### config.mk
export PLATFORM = asap7
export DESIGN_NAME = readout_arbiter
export DESIGN_NICKNAME = d
export VERILOG_FILES = /design/src/rtl/readout_arbiter.sv
export SDC_FILE = /design/constraint.sdc
export NUM_CORES = 1
export LEC_CHECK = 0
export BUFFER_PORTS_ARGS = -buffer_cell BUFx4_ASAP7_75t_R
export CORE_ASPECT_RATIO = 2
export CORE_MARGIN = 1
export CORE_UTILIZATION = 46
export CORNER = WC
export DETAILED_ROUTE_END_ITERATION = 10
export PLACE_DENSITY = 0.87
export SLEW_MARGIN = 10
export SYNTH_ARGS = -nofsm -noshare
export SYNTH_HDL_FRONTEND = slang
export SYNTH_SLANG_ARGS = --single-unit
### constraint.sdc
# times in ps, capacitances in fF
create_clock -name BUS_CLK -period 690 [get_ports BUS_CLK]
set_input_delay 138 -clock BUS_CLK [delete_from_list [all_inputs] [get_ports BUS_CLK]]
set_output_delay 138 -clock BUS_CLK [all_outputs]
set_load 2 [all_outputs]
### src/rtl/readout_arbiter.sv
// Burst-locked round-robin arbiter that merges N FWFT source FIFOs into one
// write port. The TLU source (index 0) can preempt through PREEMPT_REQ.
module readout_arbiter #(
  parameter int N         = 5,
  parameter int DW        = 32,
  parameter int MAX_BURST = 16
) (
  input  logic            BUS_CLK,
  input  logic            BUS_RST_B,
  input  logic [N-1:0]    SRC_EMPTY,
  input  logic [N*DW-1:0] SRC_DATA,
  output logic [N-1:0]    SRC_READ,
  input  logic [N-1:0]    SRC_ENABLE,
  input  logic            PREEMPT_REQ,
  input  logic            OUT_READ,
  output logic            OUT_EMPTY,
  output logic [DW-1:0]   OUT_DATA,
  output logic [N-1:0]    GRANT,
  output logic            READ_ERR
);

  localparam int CW = $clog2(MAX_BURST) + 1;
  localparam int IW = (N > 1) ? $clog2(N) : 1;

  typedef enum logic {IDLE, GRANTED} state_t;

  state_t          state_q;
  logic [N-1:0]    grant_q;
  logic [CW-1:0]   cnt_q;
  logic [IW-1:0]   rr_q;
  logic            read_err_q;

  logic [N-1:0]    eligible;
  logic            pick_found;
  logic [IW-1:0]   pick_idx;
  logic            granted;
  logic            head_empty;
  logic [DW-1:0]   head_data;
  logic            head_enable;
  logic            accept;
  logic            release_d;
  logic            read_err_d;

  assign eligible = SRC_ENABLE & ~SRC_EMPTY;

  // NOTE: every signal written here gets a default first, so no latch is inferred.
  always_comb begin
    pick_found = 1'b0;
    pick_idx   = '0;
    for (int k = 1; k <= N; k++) begin
      if (!pick_found && eligible[(int'(rr_q) + k) % N]) begin
        pick_found = 1'b1;
        pick_idx   = IW'((int'(rr_q) + k) % N);
      end
    end
    if (PREEMPT_REQ && eligible[0]) begin
      pick_found = 1'b1;
      pick_idx   = '0;
    end
  end

  // grant_q is one-hot (or zero), so an AND-OR mux selects the head word.
  always_comb begin
    head_data   = '0;
    head_empty  = 1'b1;
    head_enable = 1'b0;
    for (int i = 0; i < N; i++) begin
      if (grant_q[i]) begin
        head_data   = SRC_DATA[i*DW +: DW];
        head_empty  = SRC_EMPTY[i];
        head_enable = SRC_ENABLE[i];
      end
    end
  end

  assign granted    = (state_q == GRANTED);
  assign accept     = granted & OUT_READ & ~head_empty;
  assign release_d  = (accept && (cnt_q == CW'(MAX_BURST - 1))) || head_empty ||
                      !head_enable || (PREEMPT_REQ && !grant_q[0]);
  assign read_err_d = OUT_READ & OUT_EMPTY;

  assign OUT_EMPTY = ~granted | head_empty;
  assign OUT_DATA  = granted ? head_data : '0;
  assign SRC_READ  = grant_q & {N{accept}};
  assign GRANT     = grant_q;
  assign READ_ERR  = read_err_q;

  // NOTE: sequential state uses non-blocking assignments only, so every register
  // samples the pre-edge values of its peers.
  always_ff @(posedge BUS_CLK or negedge BUS_RST_B) begin
    if (!BUS_RST_B) begin
      state_q    <= IDLE;
      grant_q    <= '0;
      cnt_q      <= '0;
      rr_q       <= IW'(N - 1);
      read_err_q <= 1'b0;
    end else begin
      read_err_q <= read_err_d;
      case (state_q)
        IDLE: begin
          if (pick_found) begin
            state_q <= GRANTED;
            grant_q <= N'(1) << pick_idx;
            rr_q    <= pick_idx;
            cnt_q   <= '0;
          end
        end
        GRANTED: begin
          if (accept) cnt_q <= cnt_q + CW'(1);
          if (release_d) begin
            state_q <= IDLE;
            grant_q <= '0;
            cnt_q   <= '0;
          end
        end
        default: begin
          state_q <= IDLE;
          grant_q <= '0;
        end
      endcase
    end
  end

endmodule

==> metrics.txt <==
result of the run finished, final reports clean; Inserted Clock Buffers 3; sum of negative setup slack 0 ps; H-Tree Depth 1; vertical die dimension 15.9 µm; M4 Track Usage GR 4.77%; top_reg_cell synth DFFASRHQNx1; RSZ-0062 raised after global routing no; nature of the critical path endpoint output pin; fraction of final layout cells sized beyond drive strength 1 63.1%; average wire per standard cell 2.55 µm; row cnt 51; setup slack after placement 38.7 ps; relative slew slack 40.8%; share of flip-flops with an asynchronous set or reset 100%; clk sinks 15; largest area contributor in the synthesized netlist OA21x2; number of hold buffers added after CTS 0; simple-gate area share of the yosys netlist 17.4%; number of nets in the final layout 779; total congestion overflow after global routing 0; gpl congestion 0.596; global-route wire length before repair 2620 µm; most frequent cell after synthesis OA21x2; Cell variety after synth 38; class of the tightest hold or removal check input pin to asynchronous set/reset pin; Port Buf Inserts 217; IR drop worst, VDD 1.62 mV; count of antenna diodes in the layout 0; most frequent cells after synthesis OA21x2 (72), AO21x1 (50), AO221x1 (37), OA211x2 (37), BUFx2 (35); area of all sequential standard cells 5.69 µm²; maximum number of pins on one net before global-route repair 35; boundary pin count 218; area used by multi-input combinational logic 33.7 µm²; worst hold slack 69.9 ps; post-synthesis instance total 398; Final ANT Viol Nets 0; post-synthesis compound-gate area fraction 57.4%; clock tree from TritonCTS done; global routing usage on M2 28.7%; total routing resource utilization after global routing 14.8%; register bit total from synthesis 15; XOR/XNOR Fraction of Synth Area 1.15%; global-route track usage on M3 31.4%; master cell of the clock root buffer BUFx4; estimated wirelength of the detail-placed design 1460 µm; clock transition at the register clock pins on the worst setup and hold paths after CTS 28 ps; core region area 95.2 µm²; post-route minimum period 673 ps; top area cells in the synthesized netlist OA21x2 (17%), DFFASRHQNx1 (13%), AO221x1 (12%), AO21x1 (9.9%), OA211x2 (9.7%); # fillers 527; post-synth design cell area 44.3 µm²; Adder-Cell Fraction of Synth Area 0%; utilization of the core after routing 71.5%; Initial Utilization 46.6%; sequential share of the synthesized area 12.8%; worst skew pair latency 72 ps; area share of the leading cell type in the synthesized netlist 16.6%; number of warning messages in the yosys log 1; vias after detailed routing 5423; Static Leak 925 nW; detailed-routing iteration count for the pre-antenna-repair pass 4; Hold Violations, Final 0; total die area 142 µm²; part of the cycle the worst path needs 97.6%; critical path data required time 552 ps; fmax 1490 MHz; combinational family with the most area after synthesis compound AO/OA/AOI/OAI gates; total power divided by cell area 6430 nW/µm²; Post-Synthesis Mean Instance Area 0.111 µm²; total DRC errors in the routed layout 0; final setup fails 0; number of pins exceeding their max-slew limit in the final report 0; type of origin of the critical path flop; maximum clock insertion buffer count 2; setup slack after layout 16.8 ps; Worst Path Arrival 535 ps; routed via count divided by cell count 7.68; vias in the first global route 4984; Area Growth Syn to Fin 53.5%; Max-cap violations 0; critical-path maximum fanout 19; GRT busiest layer M3; kind of critical path flop to output pin; skew final 3.42 ps; die extent in x 8.94 µm; total wirelength of the detailed-routed design 1800 µm; measured slew at the worst slew-check pin 189 ps; initial detailed-routing violation count 167
kinds of logic after synthesis:
group / Yosys count
buf+inv: 70
compound gates: 226
other cells: 1
flops: 15
xor+xnor: 3
simple gates: 83
final cells by class:
cell class | count | area share, %
Tie cell | 15 | 0.964
Sequential cell | 15 | 8.36
Clock buffer | 4 | 0.557
Tap cell | 102 | 4.37
Timing Repair Buffer | 232 | 34.3
Inverter | 26 | 1.82
Multi-Input combinational cell | 312 | 49.6
through the flow:
step	instance area (µm²)	total power [mW]	instances
2_1_floorplan	44.9	0.335	412
3_3_place_gp	67.5	0.414	701
3_5_place_dp	67.5	0.418	701
4_1_cts	67.9	0.432	705
5_1_grt	68.0	0.450	706
6_report	68.0	0.437	706
flip-flops by register name (all words and copies together), names as in the netlist:
signal	flops
READ_ERR	1
rr_q	3
cnt_q	5
granted	1
GRANT	5
what timing repair did:
action / 4_1_cts / 5_1_grt
resized for setup: 0 / 1
setup buffers: 0 / 1
setup endpoints to repair: 0 / 21
endpoints found under the hold margin: 0 / 0
power by group:
| group | internal (mW) | total, mW | switching [mW] |
|---|---|---|---|
| clock | 0.00722 | 0.0136 | 0.00642 |
| combinational | 0.220 | 0.392 | 0.171 |
| sequential | 0.0229 | 0.0319 | 0.00897 |
| total | 0.250 | 0.437 | 0.186 |
cell usage in the layout (no fill, tap or decap), drive strengths merged, types with 3 or more instances in the layout:
master     Yosys  layout
NOR2          11      11
AO32           8       8
NAND3          3       3
AO21          50      50
OR3           11      11
INV           26      26
OA211         37      37
BUF           44     236
OR4            3       3
OA21          72      72
OR2            6       6
DFFASRHQN     15      15
AO221         37      37
AND3           9       9
TIEHI          1      15
AO22           3       3
AND4           3       3
AOI211         5       5
OAI21          6       6
NAND2         18      18
AND2          17      17
final timing paths:
path,cells past startpoint,slack [ps],start,end
setup / recovery,7,17,GRANT[2],OUT_DATA[21]
hold / removal,1,70,BUS_RST_B,READ_ERR
setup reg to reg,9,37,rr_q[0],GRANT[1]
hold reg to reg,1,89,cnt_q[4],cnt_q[4]
max in group asynchronous,1,577,BUS_RST_B,rr_q[2]
min in group BUS_CLK,1,89,cnt_q[4],cnt_q[4]
worst max-delay path: stages (launching register included):
cell,delay [ps]
DFFASRHQNx1,109
INVx2,59
BUFx3,69
AO221x1,53
OA211x2,54
AO21x1,36
OA21x2,37
BUFx4,43
per-layer routing:
layer,part of all wire (%),vias up,routed length (µm)
M1,-,1930,-
M2,28,2778,512
M3,47,583,851
M4,15,132,271
M5,9.0,0,161
M6,0,0,0
M7,0,-,0
(Power assumes the default switching activity.)
